<file path="config.mk">
export PLATFORM = ihp-sg13g2
export DESIGN_NAME = mul8u_share_arb_flat
export DESIGN_NICKNAME = d
export VERILOG_FILES = /design/src/rtl/mul8u_share_arb_if.sv /design/src/rtl/mul8u_share_arb.sv /design/src/flat_wrapper.sv
export SDC_FILE = /design/constraint.sdc
export NUM_CORES = 1
export LEC_CHECK = 0
export ABC_CLOCK_PERIOD_IN_PS = 3000
export BUFFER_PORTS_ARGS = -buffer_cell sg13g2_buf_2
export CAP_MARGIN = 15
export CORE_AREA = 24 24 141 144
export DETAILED_ROUTE_END_ITERATION = 12
export DIE_AREA = 0 0 165 168
export GPL_TIMING_DRIVEN = 0
export PLACE_DENSITY = 0.87
export SYNTH_ARGS = -nofsm -noshare
export SYNTH_HDL_FRONTEND = slang
export SYNTH_SLANG_ARGS = --single-unit
</file>
<file path="constraint.sdc">
create_clock -name clk -period 3 [get_ports clk]
set_input_delay 0.3 -clock clk [delete_from_list [all_inputs] [get_ports clk]]
set_output_delay 0.3 -clock clk [all_outputs]
set_load 0.05 [all_outputs]
</file>
<file path="src/rtl/mul8u_share_arb_if.sv">
// Request/response channel bundle for the shared-multiplier arbiter.
// Request side: per-requester valid/ready with 8-bit operands packed 8*i.
// Response side: single valid/ready channel carrying the requester ID and product.
//
// Signals:
//   req_valid [NREQ]   requester -> arbiter, request pending
//   req_ready [NREQ]   arbiter -> requester, grant (one-hot or zero)
//   req_a/req_b        operand A/B, requester i on bits [8i+7:8i]
//   rsp_valid          arbiter -> consumer, response present
//   rsp_ready          consumer -> arbiter, response accepted
//   rsp_id             index of the requester that issued the operation
//   rsp_data           16-bit product
interface mul8u_share_arb_if #(
  parameter int NREQ = 4,
  parameter int IDW  = $clog2(NREQ)
);
  logic [NREQ-1:0]   req_valid;
  logic [NREQ-1:0]   req_ready;
  logic [8*NREQ-1:0] req_a;
  logic [8*NREQ-1:0] req_b;
  logic              rsp_valid;
  logic              rsp_ready;
  logic [IDW-1:0]    rsp_id;
  logic [15:0]       rsp_data;

  // master: requesters plus response consumer
  modport master (
    output req_valid, req_a, req_b, rsp_ready,
    input  req_ready, rsp_valid, rsp_id, rsp_data
  );

  // slave: the arbiter
  modport slave (
    input  req_valid, req_a, req_b, rsp_ready,
    output req_ready, rsp_valid, rsp_id, rsp_data
  );
endinterface

</file>
<file path="src/rtl/mul8u_share_arb.sv">
// Round-robin arbiter + 2-stage sequencer time-sharing one external 8x8 multiplier.
// Latency: grant edge T loads mul_a/mul_b, response valid after T+1 (2 cycles).
// Backpressure: rsp_ready low holds S2; S1 takes one more op, then all req_ready drop.
//
// Ports:
//   clk, rst         single clock, synchronous active-high reset
//   bus (slave)      request channels and tagged response channel
//   mul_a, mul_b     registered operands to the multiplier cell
//   mul_o            combinational product from the multiplier cell
//   op_count         completed response handshakes, wraps modulo 2^32
module mul8u_share_arb #(
  parameter int NREQ = 4,
  parameter int IDW  = $clog2(NREQ)
) (
  input  logic                clk,
  input  logic                rst,
  mul8u_share_arb_if.slave    bus,
  output logic [7:0]          mul_a,
  output logic [7:0]          mul_b,
  input  logic [15:0]         mul_o,
  output logic [31:0]         op_count
);

  logic [IDW-1:0]    ptr;
  logic              s1_valid;
  logic [IDW-1:0]    s1_id;

  logic              s2_free;
  logic              s1_adv;
  logic              s1_free;
  logic              rsp_fire;
  logic              found;
  logic              grant;
  logic [IDW-1:0]    gnt_idx;
  logic [IDW-1:0]    ptr_nxt;
  logic [IDW:0]      sum;
  logic [IDW:0]      inc;
  logic [2*NREQ-1:0] rv2;
  logic [NREQ-1:0]   rot;
  logic [7:0]        a_sel;
  logic [7:0]        b_sel;

  assign s2_free  = !bus.rsp_valid || bus.rsp_ready;
  assign s1_adv   = s1_valid && s2_free;
  assign s1_free  = !s1_valid || s2_free;
  assign rsp_fire = bus.rsp_valid && bus.rsp_ready;

  // Rotate the request vector so bit 0 is the requester at ptr; the first set
  // bit j then maps back to (ptr + j) mod NREQ.
  assign rv2 = {bus.req_valid, bus.req_valid};

  always_comb begin
    rot     = NREQ'(rv2 >> ptr);
    found   = 1'b0;
    gnt_idx = '0;
    sum     = '0;
    for (int j = 0; j < NREQ; j++) begin
      if (!found && rot[j]) begin
        found = 1'b1;
        sum   = {1'b0, ptr} + (IDW+1)'(j);
        if (sum >= (IDW+1)'(NREQ)) begin
          sum = sum - (IDW+1)'(NREQ);
        end
        gnt_idx = sum[IDW-1:0];
      end
    end
  end

  always_comb begin
    inc     = {1'b0, gnt_idx} + (IDW+1)'(1);
    ptr_nxt = (inc == (IDW+1)'(NREQ)) ? '0 : inc[IDW-1:0];
  end

  // Grant only into a free S1; suppressed while reset is asserted.
  assign grant         = found && s1_free && !rst;
  assign bus.req_ready = grant ? (NREQ'(1) << gnt_idx) : '0;

  always_comb begin
    a_sel = '0;
    b_sel = '0;
    for (int j = 0; j < NREQ; j++) begin
      if (gnt_idx == IDW'(j)) begin
        a_sel = bus.req_a[8*j +: 8];
        b_sel = bus.req_b[8*j +: 8];
      end
    end
  end

  always_ff @(posedge clk) begin
    if (rst) begin
      ptr          <= '0;
      s1_valid     <= 1'b0;
      s1_id        <= '0;
      mul_a        <= '0;
      mul_b        <= '0;
      bus.rsp_valid <= 1'b0;
      bus.rsp_id    <= '0;
      bus.rsp_data  <= '0;
      op_count     <= '0;
    end else begin
      // Operands only move on a grant so the multiplier sees no toggling when idle.
      if (grant) begin
        ptr      <= ptr_nxt;
        s1_id    <= gnt_idx;
        mul_a    <= a_sel;
        mul_b    <= b_sel;
        s1_valid <= 1'b1;
      end else if (s1_adv) begin
        s1_valid <= 1'b0;
      end

      if (s1_adv) begin
        bus.rsp_valid <= 1'b1;
        bus.rsp_id    <= s1_id;
        bus.rsp_data  <= mul_o;
      end else if (rsp_fire) begin
        bus.rsp_valid <= 1'b0;
      end

      if (rsp_fire) begin
        op_count <= op_count + 32'd1;
      end
    end
  end

endmodule
</file>
<file path="src/flat_wrapper.sv">
// flat-port wrapper written by rule: the top's interface ports become plain ports
module mul8u_share_arb_flat 
#(
  parameter int NREQ = 4,
  parameter int IDW  = $clog2(NREQ)
)
  (clk, rst, mul_a, mul_b, mul_o, op_count, bus_req_valid, bus_req_a, bus_req_b, bus_rsp_ready, bus_req_ready, bus_rsp_valid, bus_rsp_id, bus_rsp_data);
  mul8u_share_arb_if #(.NREQ(NREQ), .IDW(IDW)) bus_i ();
  input  logic clk;
  input  logic rst;
  output logic [7:0] mul_a;
  output logic [7:0] mul_b;
  input  logic [15:0] mul_o;
  output logic [31:0] op_count;
  input wire logic [$bits(bus_i.req_valid)-1:0] bus_req_valid;
  input wire logic [$bits(bus_i.req_a)-1:0] bus_req_a;
  input wire logic [$bits(bus_i.req_b)-1:0] bus_req_b;
  input wire logic [$bits(bus_i.rsp_ready)-1:0] bus_rsp_ready;
  output wire logic [$bits(bus_i.req_ready)-1:0] bus_req_ready;
  output wire logic [$bits(bus_i.rsp_valid)-1:0] bus_rsp_valid;
  output wire logic [$bits(bus_i.rsp_id)-1:0] bus_rsp_id;
  output wire logic [$bits(bus_i.rsp_data)-1:0] bus_rsp_data;
  assign bus_i.req_valid = bus_req_valid;
  assign bus_i.req_a = bus_req_a;
  assign bus_i.req_b = bus_req_b;
  assign bus_i.rsp_ready = bus_rsp_ready;
  assign bus_req_ready = bus_i.req_ready;
  assign bus_rsp_valid = bus_i.rsp_valid;
  assign bus_rsp_id = bus_i.rsp_id;
  assign bus_rsp_data = bus_i.rsp_data;
  mul8u_share_arb #(.NREQ(NREQ), .IDW(IDW)) u_core (.clk(clk), .rst(rst), .bus(bus_i), .mul_a(mul_a), .mul_b(mul_b), .mul_o(mul_o), .op_count(op_count));
endmodule
</file>
# --- Word level (Yosys, flattened, before mapping) ---
# Cells that the tools add are included.
op_classes:
  muxes: 26
  n_reduce_logical: 18
  n_eq_ne: 4
  shift: 2
  addsub: 9
  order_cmp: 4
op_table:
  columns: ["op", "count"]
  rows:
  - ["8-bit 2-to-1 mux", 8]
  - ["32-bit by 1-bit adder with 32-bit output (second input constant)", 1]
  - ["2-bit 2-to-1 mux", 9]
  - ["3-bit >= comparator (second input constant)", 3]
  - ["1-bit 2-to-1 mux", 8]
  - ["8-bit by 2-bit >> shifter with 4-bit output", 1]
  - ["2-bit by 1-bit subtractor with 2-bit output (second input constant)", 4]
  - ["1-bit logical AND", 7]
  - ["2-bit by 1-bit adder with 3-bit output (second input constant)", 2]
  - ["2-bit by 2-bit adder with 3-bit output (second input constant)", 2]
  - ["1-bit zero test", 6]
  - ["2-bit == test (second input constant)", 2]
  - ["4-bit 2-to-1 mux", 1]
  - ["2-bit nonzero test", 2]
  - ["1-bit by 2-bit left shift with 4-bit output (first input constant)", 1]
  - ["3-bit == test (second input constant)", 1]
  - ["2-bit by 3-bit >= comparator with 1-bit output (second input constant)", 1]
  - ["2-bit by 1-bit == test with 1-bit output (second input constant)", 1]
  - ["2-bit zero test", 1]
  - ["1-bit logical OR", 2]
totals:
  input_bits: 87
  out_inout_bits: 71
  word_cells: 72
  register_bits: 72

# --- Longest topological paths before layout ---
# Gate-level depths: netlist of run 1.
depth:
  depth_word: 16
  ltp_mapped: 8
  ltp_nobuf: 5

# --- Least setup slack after synthesis of run 1 ---
# No wires, ideal clock.
synth_timing:
  path_type: "input-to-output"
  startpoint: "in bus_req_valid[2]"
  endpoint: "out bus_req_ready[3]"
  path_slack_ns: 1.389
  t_required_ns: 2.700
  path_stages: 6
  path_buffers: 2
  arrival_ns: 1.311
  cell_sequence: "nor2b_1 a221oi_1 nor4_1 buf_2 buf_2 nor2b_1"
synth_between:
  elab_chain_cells: 14
  elab_cells_between_ends: 19
  classes_between: "2 x shift; 9 x mux; 8 x reduce/logical"
synth_lines:
  columns: ["element", "line", "source"]
  rows:
  - ["from (decl)", "flat_wrapper.sv:15", "input wire logic [$bits(bus_i.req_valid)-1:0] bus_req_valid;"]
  - ["8-bit by 2-bit >> shifter with 4-bit output *", "mul8u_share_arb.sv:53", "rot = NREQ'(rv2 >> ptr);"]
  - ["1-bit 2-to-1 mux", "mul8u_share_arb.sv:58", "if (!found && rot[j]) begin"]
  - ["1-bit zero test", "mul8u_share_arb.sv:58", null]
  - ["1-bit logical AND", "mul8u_share_arb.sv:58", null]
  - ["1-bit 2-to-1 mux", "mul8u_share_arb.sv:58", null]
  - ["1-bit zero test", "mul8u_share_arb.sv:58", null]
  - ["1-bit logical AND", "mul8u_share_arb.sv:58", null]
  - ["1-bit 2-to-1 mux", "mul8u_share_arb.sv:58", null]
  - ["1-bit zero test", "mul8u_share_arb.sv:58", null]
  - ["1-bit logical AND", "mul8u_share_arb.sv:58", null]
  - ["1-bit 2-to-1 mux", "mul8u_share_arb.sv:58", null]
  - ["1-bit logical AND (2 in a row)", "mul8u_share_arb.sv:75", "assign grant = found && s1_free && !rst;"]
  - ["4-bit 2-to-1 mux *", "mul8u_share_arb.sv:76", "assign bus.req_ready = grant ? (NREQ'(1) << gnt_idx) : '0;"]
  - ["to (decl)", "flat_wrapper.sv:19", "output wire logic [$bits(bus_i.req_ready)-1:0] bus_req_ready;"]
# Mark *: on every way between the ends. The rest lies on a longest branch, timed or not.

# --- Final worst setup path of run 1 ---
layout_timing:
  startpoint: "reg u_core.bus.rsp_valid (netlist name)"
  endpoint: "out bus_req_ready[3]"
layout_between:
  elab_chain_cells: 6
layout_lines:
  columns: ["element", "line", "source"]
  rows:
  - ["1-bit zero test", "mul8u_share_arb.sv:43", "assign s2_free = !bus.rsp_valid || bus.rsp_ready;"]
  - ["1-bit logical OR", "mul8u_share_arb.sv:43", null]
  - ["1-bit logical OR", "mul8u_share_arb.sv:45", "assign s1_free = !s1_valid || s2_free;"]
  - ["1-bit logical AND (2 in a row)", "mul8u_share_arb.sv:75", null]
  - ["4-bit 2-to-1 mux", "mul8u_share_arb.sv:76", null]
# Every way passes these cells.

==> flow_summary.yaml, run 1 <==
run_status:
  status: "complete, but fails checks"
  failed_checks: "fanout limit"
place:
  post-dp-hpwl_um: 15900
  place.gp.congestion: 0.580
  placedInstanceArea_um2: 9630
  dp_slack_ns: 0.992
  place_inst: 755
  numPortBuffers: 157
detailed_routing:
  drt_wl_total_um: 19200
  drc: 0
  wl_per_cell_um: 24.6
  via_per_inst: 5.39
  drtPass1Iterations: 5
  antenna_left: 0
  dr.first_iter.drc_count: 236
  num_vias: 4206
cells_and_area:
  syn_to_final_growth_pct: 35.0
  utilization_pct: 73.6
  layout_commonest_cell: "buf_2"
  fill_cells: 681
  drive_gt1_share_pct: 24.7
  layout_common_cells: "170 x buf_2, 72 x dfrbpq_1, 72 x tiehi"
  diodes: 0
  fin_nets: 861
  layout.cells.non_filler: 780
  design_area_um2: 10100
critical_path:
  cp-end-kind: "output pin"
  slowest_stage: "dfrbpq_1"
  reg2reg_slack_ns: 1.33
  critPathArrivalTime_ns: 1.87
  cp-startpoint: "u_core.bus.rsp_valid$_SDFFE_PP0P_"
  crit_top_cell: "buf_2"
  reg2reg_to: "u_core.op_count[31]$_SDFFE_PP0P_"
  path_max_fanout: 8
  crit_type: "reg2out"
  path_cells: "nand3b_1 -> nand2_1 -> nor4_1 -> buf_2 -> buf_1 -> buf_2 -> buf_1 -> nor2b_1 -> buf_2"
  rr_worst_depth: 8
  crit_path_start_kind: "register"
  cpPeakStageDelay_ns: 0.22
  required_ns: 2.70
  rr_startpoint: "u_core.bus.rsp_valid$_SDFFE_PP0P_"
clock_tree:
  cts-root-buf: "buf_4"
  postCtsSetupBuffers: 0
  numCtsBuffers: 17
  path_clk_slew_ns: 0.03
  post_cts_resized: 0
  cts_buffer_depth: 2
  insertion_delay_ns: 0.33
  cts.htree.levels: 4
  postCtsHoldBufs: 0
  cts.sinks: 72
  cts_tree: "done"
sta:
  hold_violations: 0
  drv_fanout: 1
  worst_slack_ns: 0.830
  skew_ns: 0.00410
  fmax_mhz: 461
  fin_crit_ns: 2.17
  worstMarginPinSlew_ns: 0.296
  rsz0062_at_grt: "false"
  relSlewSlack_pct: 88.2
  worst_hold_slack_ns: 0.145
  setup_violations: 0
  report.final.slew_viol_count: 0
  fin_crit_sh_pct: 72.3
  totalNegativeSetupSlack_ns: 0
power_and_ir_drop:
  p_sw_share_pct: 22.3
  finalPower_mw: 2.49
  clock_power_share_pct: 27.1
  pwr-share-comb_pct: 16.8
  p_int_mw: 1.94
  p_per_area_nw_per_um2: 248
  power.leakage_nw: 279
  switchingPower_uw: 556
  vdd_drop_max_uv: 8500
  power_frac_seq_pct: 56.1
worst_hold_path:
  min_to: "u_core.bus.rsp_data[4]$_SDFFE_PP0P_"
  whs_path_depth: 3
  holdCritPathClass: "in2reg"
  min_from: "mul_o[4]"
global_route:
  grt_usage_pct: 9.41
  grt_pass1_vias: 4257
  grt_max_degree: 17
  grt_pass1_wl_um: 29200
  overflow: 0
  antenna_found_initial: 0
floorplanning:
  rows: 31
  chipHeight_um: 168
  nWellTaps: 0
  core_area_um2: 13700
  initial_core_util_pct: 54.5
  io_pins: 158
  dieArea_um2: 27700
  die_w_um: 165
synth:
  synth_top_flop_cell: "dfrbpq_1"
  syn_area_um2: 7450
  synth_cells: 495
  ys_seq_area_share_pct: 47.3
  synth-seq-cells: 72
  yosysWarnings: 1
  syn_avg_cell_area_um2: 15.1
  yosysUniqueCellTypes: 33
run:
  cap_viol_max_count: 0
==> synth_stat cells, drive strengths merged, types with 11 or more instances <==
cell type | n | share of area [%]
nand2 | 69 | 6.8
nor2 | 32 | 3.2
dfrbpq | 72 | 47
o21ai | 24 | 2.9
xor2 | 16 | 3.1
buf | 39 | 4.4
inv | 41 | 3.0
a21oi | 45 | 5.5
nand4 | 11 | 1.6
a21o | 35 | 6.0
nand3 | 43 | 5.2
and3 | 17 | 2.9
==> power groups by stage <==
stage | Sequential [mW] | Combinational (mW) | Clock (mW)
2_1_floorplan | 1.49 | 0.178 | 0
3_3_place_gp | 1.41 | 0.388 | 0
3_5_place_dp | 1.41 | 0.417 | 0
4_1_cts | 1.40 | 0.418 | 0.688
5_1_grt | 1.40 | 0.456 | 0.727
6_report | 1.40 | 0.420 | 0.676
==> flip-flops by register name, indices dropped and copies added (netlist names) <==
register              flops
u_core.mul_b              8
u_core.s1_valid           1
u_core.s1_id              2
u_core.bus.rsp_data      16
u_core.bus.rsp_id         2
u_core.ptr                2
u_core.bus.rsp_valid      1
u_core.op_count          32
u_core.mul_a              8
==> worst max path at each step <==
stage / cells past startpoint / slack [ns] / end
final: 9 / 0.83 / bus_req_ready[3]
after global routing: 9 / 0.64 / bus_req_ready[3]
after CTS: 9 / 0.83 / bus_req_ready[3]
after detailed placement: 10 / 0.99 / bus_req_ready[3]
after global placement: 8 / 1.31 / bus_req_ready[3]
after floorplan: 6 / 1.39 / bus_req_ready[3]
==> critical path: cells and delay by family, from the launching register on <==
kind / cells / cell delay [ns]
buffers and inverters: 5 / 0.78
flip-flops: 1 / 0.22
AND/OR/NAND/NOR: 4 / 0.54
==> cells by family after synthesis <==
logic type,count (synthesis),share of synthesized area (%)
multiplexers,5,1.22
other,1,0.0974
AND/OR/NAND/NOR,210,25.1
XOR/XNOR,21,4.09
flip-flops,72,47.3
buffers and inverters,80,7.42
AO/OA/AOI/OAI,106,14.7
==> layout make-up <==
class,instances,area (um^2),share of cell area [%]
flip-flops and latches,72,3530,35.1
multi-input cells,342,3370,33.5
repair buffers,189,1660,16.5
tie cells,72,523,5.19
clock buffers,17,392,3.90
plain buffers,39,330,3.28
inverters,41,223,2.22
clock inverters,8,43.5,0.433
==> layer usage <==
layer	wire (um)	global-route usage [%]	share of wire [%]	up-vias
Metal1	-	-	-	2196
Metal2	10400	25.1	54	1854
Metal3	7590	13.4	39	156
Metal4	1200	0.386	6.2	0
Metal5	0	0	0	-
Power figures use the tool's default switching activity.
==> run 2, diff against run 1 <==
--- a/config.mk
+++ b/config.mk
@@ -5,14 +5,15 @@
 export SDC_FILE = /design/constraint.sdc
 export NUM_CORES = 1
 export LEC_CHECK = 0
-export ABC_CLOCK_PERIOD_IN_PS = 3000
+export ABC_AREA = 1
+export ABC_CLOCK_PERIOD_IN_PS = 2100
 export BUFFER_PORTS_ARGS = -buffer_cell sg13g2_buf_2
 export CAP_MARGIN = 15
-export CORE_AREA = 24 24 141 144
+export CORE_AREA = 24 24 142 145
 export DETAILED_ROUTE_END_ITERATION = 12
-export DIE_AREA = 0 0 165 168
+export DIE_AREA = 0 0 166 169
 export GPL_TIMING_DRIVEN = 0
-export PLACE_DENSITY = 0.87
+export PLACE_DENSITY = 0.82
 export SYNTH_ARGS = -nofsm -noshare
 export SYNTH_HDL_FRONTEND = slang
 export SYNTH_SLANG_ARGS = --single-unit
==> constraint.sdc (replaced) <==
create_clock -name clk -period 2.1 [get_ports clk]
set_input_delay 0.21 -clock clk [delete_from_list [all_inputs] [get_ports clk]]
set_output_delay 0.21 -clock clk [all_outputs]
set_load 0.05 [all_outputs]
==> run 2 against run 1 <==
Effect of this change: the flow still finishes with violations (fanout limit); final cell count grew 0.38%; first-iteration DRC count grew 1.7%; global-route usage shrank 0.82 points; critical path depth grew 5; design area shrank 3.8%; core utilization shrank 3.4 points; register-to-register slack lost 1.2 ns; sequential share of layout area grew 1.4 points; worst hold slack lost 0.061 ns; wire length shrank 4.6%; count of clock-buffer cells in the layout is the same.
==> flow_summary.yaml, run 2 <==
floorplanning:
  nWellTaps: 0
  core_area_um2: 13800
  chipHeight_um: 169
  dieArea_um2: 28100
  rows: 31
  initial_core_util_pct: 50.6
  io_pins: 158
  die_w_um: 166
run_status:
  status: "complete, but fails checks"
  failed_checks: "fanout limit"
sta:
  relSlewSlack_pct: 91.7
  totalNegativeSetupSlack_ns: 0
  hold_violations: 0
  worst_slack_ns: 0.129
  setup_violations: 0
  rsz0062_at_grt: "true"
  fin_crit_ns: 1.97
  worstMarginPinSlew_ns: 0.209
  fmax_mhz: 507
  report.final.slew_viol_count: 0
  fin_crit_sh_pct: 93.8
  drv_fanout: 1
  skew_ns: 0.00551
place:
  place_inst: 751
  numPortBuffers: 157
  place.gp.congestion: 0.592
  dp_slack_ns: -0.00280
  post-dp-hpwl_um: 15200
power_and_ir_drop:
  vdd_drop_max_uv: 7830
  p_per_area_nw_per_um2: 487
  power.leakage_nw: 311
cells_and_area:
  fill_cells: 702
  fin_nets: 864
  layout_common_cells: "162 x buf_2, 101 x nand2_1, 74 x inv_1"
  ff_latch_area_um2: 3530
  top_register: "u_core.op_count"
  multi_input_area_um2: 2930
  utilization_pct: 70.2
  layout_commonest_cell: "buf_2"
  drive_gt1_share_pct: 28.5
  syn_to_final_growth_pct: 38.9
  largest_reg_flops: 32
  largestRegisters: "u_core.op_count x32, u_core.bus.rsp_data x16"
  diodes: 0
  layout.cells.non_filler: 783
critical_path:
  cp_top_family: "buffers and inverters"
  slowest_stage: "dfrbpq_1"
  path_max_fanout: 8
  cp_num_buf_inv: 6
  crit_path_start_kind: "register"
  critPathArrivalTime_ns: 1.76
  cp-end-kind: "output pin"
  cpPeakStageDelay_ns: 0.18
  crit_type: "reg2out"
  required_ns: 1.89
  path_cells: "buf_4 -> buf_4 -> inv_2 -> o21ai_1 -> nand2_1 -> nand2b_1 -> nand3_1 -> a21oi_1 -> nor2_2 -> buf_2 -> inv_2 -> nand2_2 -> nor2_2 -> buf_8"
global_route:
  antenna_found_initial: 0
  grt_pass1_vias: 4028
  grt_max_degree: 17
  overflow: 0
  grt_pass1_wl_um: 27300
  grt_usage_pct: 8.59
clock_tree:
  path_clk_slew_ns: 0.03
  cts_tree: "done"
  insertion_delay_ns: 0.33
  cts.htree.levels: 4
  cts_buffer_depth: 2
  cts.sinks: 72
  cts-root-buf: "buf_4"
  postCtsHoldBufs: 0
  numCtsBuffers: 17
synth:
  yosys-top-cells-count: "104 x nand2_1, 72 x dfrbpq_1, 68 x inv_1"
  yosysWarnings: 1
  synth-seq-cells: 72
  synth_largest_area_cell: "dfrbpq_1"
  ys_seq_area_share_pct: 50.6
  synth_compound_area_share_pct: 11.7
  yosysUniqueCellTypes: 26
  synthXorXnorAreaFrac_pct: 0.208
  synthMuxAreaShare_pct: 0
  synth_top_flop_cell: "dfrbpq_1"
  synthSimpleGateAreaFrac_pct: 29.5
  synth.most_common_cell: "nand2_1"
  syn_area_um2: 6970
  synth_cells: 503
  syn_avg_cell_area_um2: 13.9
  synth_top_cell_area_share_pct: 50.6
  synth_comb_area_leader: "simple AND/OR/NAND/NOR gates"
  synthTopCellsByArea: "dfrbpq_1 51%, nand2_1 11%, o21ai_1 7.0%, nor2_1 6.4%, nor3_1 5.3%"
detailed_routing:
  antenna_left: 0
  wl_per_cell_um: 23.4
  num_vias: 3998
  via_per_inst: 5.11
  drc: 0
  dr.first_iter.drc_count: 240
  drtPass1Iterations: 4
  drt_wl_total_um: 18300
run:
  cap_viol_max_count: 0
worst_hold_path:
  holdCritPathClass: "in2reg"
run 2: layout make-up:
type / count / area share (%)
buffer: 18 / 1.67
timing repair buffer: 186 / 17.7
tie: 72 / 5.40
clock inverter: 8 / 0.450
inverter: 69 / 3.94
clock buffer: 17 / 4.05
sequential: 72 / 36.5
multi-input combinational: 341 / 30.3
run 2: worst register-to-register path, stage delays in order, from the launching register on:
cell and delay (ns):
dfrbpq_1 0.18, buf_4 0.09, buf_4 0.11, inv_2 0.06
o21ai_1 0.14, nand2_1 0.08, nand2b_1 0.09, nand3_1 0.11
a21oi_1 0.12, nor2_2 0.07, buf_2 0.10, nor2_2 0.13
buf_2 0.13, buf_2 0.14, nand2_1 0.07, o21ai_1 0.07
nor3_1 0.07, nor2_1 0.05
run 2: path summary, 6_finish.rpt:
kind | slack (ns) | end | depth (start not counted) | start
max | 0.13 | bus_req_ready[3] | 14 | u_core.ptr[0]$_SDFFE_PP0P_
max reg2reg | 0.18 | u_core.mul_b[1]$_SDFFE_PP0P_ | 17 | u_core.ptr[0]$_SDFFE_PP0P_
min reg2reg | 0.28 | u_core.bus.rsp_data[9]$_SDFFE_PP0P_ | 2 | u_core.bus.rsp_data[9]$_SDFFE_PP0P_
min | 0.08 | u_core.bus.rsp_data[8]$_SDFFE_PP0P_ | 3 | mul_o[8]
run 2: where the power goes:
group	total, mW	internal (mW)	switching (mW)
Combinational	1.64	0.590	1.05
Clock	0.963	0.585	0.378
Sequential	2.11	2.06	0.0564
run 2: per-layer routing:
layer	GRT usage [%]	wire, um	part of all wire (%)	vias up
Metal3	13.5	7970	43	130
Metal2	21.8	9630	53	1735
Metal1	-	-	-	2131
Metal4	0.0640	676	3.7	2
Metal5	0	49	0.27	-
run 2: stage by stage:
stage / area [um^2] / total power, mW / hold slack [ns]
after global placement: 8910 / 3.48 / 0.275
after global routing: 9670 / 4.95 / 0.0577
after detailed placement: 9050 / 3.58 / 0.277
after CTS: 9590 / 4.65 / 0.0682
final: 9670 / 4.72 / 0.0840
after floorplan: 7480 / 3.12 / 0.285
run 2: kinds of logic after synthesis:
group,after synthesis
buffers and inverters,89
AO/OA/AOI/OAI,89
AND/OR/NAND/NOR,251
flip-flops,72
other,1
XOR/XNOR,1
run 2: repair_timing:
action / in CTS / in global routing
pin swaps: 4 / 4
endpoints found under the hold margin: 0 / 0
resized for setup: 14 / 17
setup endpoints to repair: 7 / 14
setup buffers: 4 / 5
cloned: 0 / 0
==> run 3, diff against run 2 <==
==> constraint.sdc (replaced) <==
create_clock -name clk -period 2.1 [get_ports clk]
set_input_delay 0.105 -clock clk [delete_from_list [all_inputs] [get_ports clk]]
set_output_delay 0.105 -clock clk [all_outputs]
set_load 0.05 [all_outputs]
==> run 3 against run 2 <==
Effect of this change: the flow still finishes with violations (fanout limit); design area increased by 2.7%; clock skew is essentially flat; first-iteration DRC count grew 1.7%; worst hold slack worse by 0.031 ns; non-clock buffer count is 19 higher; critical path type unchanged; critical endpoint is now bus_req_ready[1]; largest cell class unchanged; largest power group unchanged; highest routed layer is now Metal4.
==> flow_summary.yaml, run 3 (same netlist as run 2, synthesis figures left out) <==
clock_tree:
  cts_tree: "done"
  cts.htree.levels: 4
  cts_buffer_depth: 2
  path_clk_slew_ns: 0.03
  insertion_delay_ns: 0.33
  cts-root-buf: "buf_4"
  numCtsBuffers: 17
  cts.sinks: 72
detailed_routing:
  drc: 0
  num_vias: 4105
  dr.first_iter.drc_count: 244
  wl_per_cell_um: 23.6
  drt_wl_total_um: 18900
  antenna_left: 0
  drtPass1Iterations: 4
  via_per_inst: 5.12
critical_path:
  critPathArrivalTime_ns: 1.86
  path_max_fanout: 8
  crit_type: "reg2out"
  reg2reg_to: "u_core.mul_b[1]$_SDFFE_PP0P_"
  required_ns: 2.00
  cp-end-kind: "output pin"
  rr_worst_depth: 18
  endpoint: "bus_req_ready[1]"
  rr_startpoint: "u_core.ptr[0]$_SDFFE_PP0P_"
  reg2reg_slack_ns: 0.20
  cp-startpoint: "u_core.ptr[0]$_SDFFE_PP0P_"
  crit_path_start_kind: "register"
sta:
  totalNegativeSetupSlack_ns: 0
  fin_crit_ns: 1.96
  worst_slack_ns: 0.136
  drv_fanout: 1
  hold_violations: 0
  fin_crit_sh_pct: 93.5
  report.final.slew_viol_count: 0
  relSlewSlack_pct: 91.3
  worstMarginPinSlew_ns: 0.218
  worst_hold_slack_ns: 0.0531
  skew_ns: 0.00595
  setup_violations: 0
  fmax_mhz: 509
place:
  place.gp.congestion: 0.592
  post-dp-hpwl_um: 15200
  dp_slack_ns: -0.00280
  placedInstanceArea_um2: 9050
  place_inst: 751
  numPortBuffers: 157
power_and_ir_drop:
  p_per_area_nw_per_um2: 475
  vdd_drop_max_uv: 7660
  finalPower_mw: 4.72
  power.leakage_nw: 304
floorplanning:
  core_area_um2: 13800
  initial_core_util_pct: 50.6
  nWellTaps: 0
  rows: 31
  io_pins: 158
  dieArea_um2: 28100
  chipHeight_um: 169
  die_w_um: 166
run_status:
  status: "complete, but fails checks"
  failed_checks: "fanout limit"
cells_and_area:
  largestRegisters: "u_core.op_count x32, u_core.bus.rsp_data x16"
  syn_to_final_growth_pct: 42.6
  layout.cells.non_filler: 802
  diodes: 0
  drive_gt1_share_pct: 27.3
  utilization_pct: 72.1
  fin_nets: 883
  layout_commonest_cell: "buf_2"
  design_area_um2: 9940
  layout_common_cells: "163 x buf_2, 101 x nand2_1, 75 x inv_1"
  top_register: "u_core.op_count"
  largest_reg_flops: 32
worst_hold_path:
  whs_path_depth: 5
  holdCritPathClass: "in2reg"
run:
  cap_viol_max_count: 0
global_route:
  antenna_found_initial: 0
  grt_pass1_vias: 4126
  grt_max_degree: 17
  grt_usage_pct: 8.83
  overflow: 0
  grt_pass1_wl_um: 28100
run 3: final cells by class:
cell class                      instances  area, um^2
Buffer                                 20         176
Timing Repair Buffer                  203        1980
Fill cell                             669        3840
Sequential cell                        72        3530
Clock buffer                           17         392
Multi-Input combinational cell        341        2920
Clock inverter                          8        43.5
Inverter                               69         379
Tie cell                               72         523
run 3: worst min path at each step:
stage,start,end
after floorplan,bus_rsp_ready,u_core.op_count[0]$_SDFFE_PP0P_
after global placement,u_core.bus.rsp_data[11]$_SDFFE_PP0P_,u_core.bus.rsp_data[11]$_SDFFE_PP0P_
after detailed placement,u_core.bus.rsp_data[0]$_SDFFE_PP0P_,u_core.bus.rsp_data[0]$_SDFFE_PP0P_
after CTS,bus_req_a[3],u_core.mul_a[3]$_SDFFE_PP0P_
after global routing,bus_req_a[19],u_core.mul_a[3]$_SDFFE_PP0P_
final,bus_req_a[7],u_core.mul_a[7]$_SDFFE_PP0P_
run 3: worst max-delay path, stage by stage, from the launching register on:
cell	delay, ns
dfrbpq_1	0.18
buf_4	0.08
buf_2	0.12
inv_2	0.07
o21ai_1	0.14
nor2b_2	0.16
nor2_2	0.06
nand3_1	0.05
nand2_1	0.08
nor2_2	0.10
nand2_2	0.08
buf_1	0.11
buf_4	0.11
nor2_2	0.08
buf_8	0.10
run 3: routing by layer:
layer	routed length, um	GRT usage (%)
Metal2	9990	22.6
Metal3	8180	13.6
Metal4	734	0.160
Metal5	0	0
run 3: where the power goes:
group / switching, mW / internal (mW) / total (mW)
clock: 0.379 / 0.585 / 0.964
combinational: 1.05 / 0.595 / 1.65
sequential: 0.0566 / 2.06 / 2.11
total: 1.49 / 3.24 / 4.72
run 3: timing repair:
| action | CTS | global route |
|---|---|---|
| setup buffers | 1 | 7 |
| hold buffers | 18 | 0 |
| endpoints found under the hold margin | 19 | 0 |
| pin swaps | 1 | 4 |
| setup endpoints to repair | 4 | 13 |
| resized for setup | 3 | 22 |
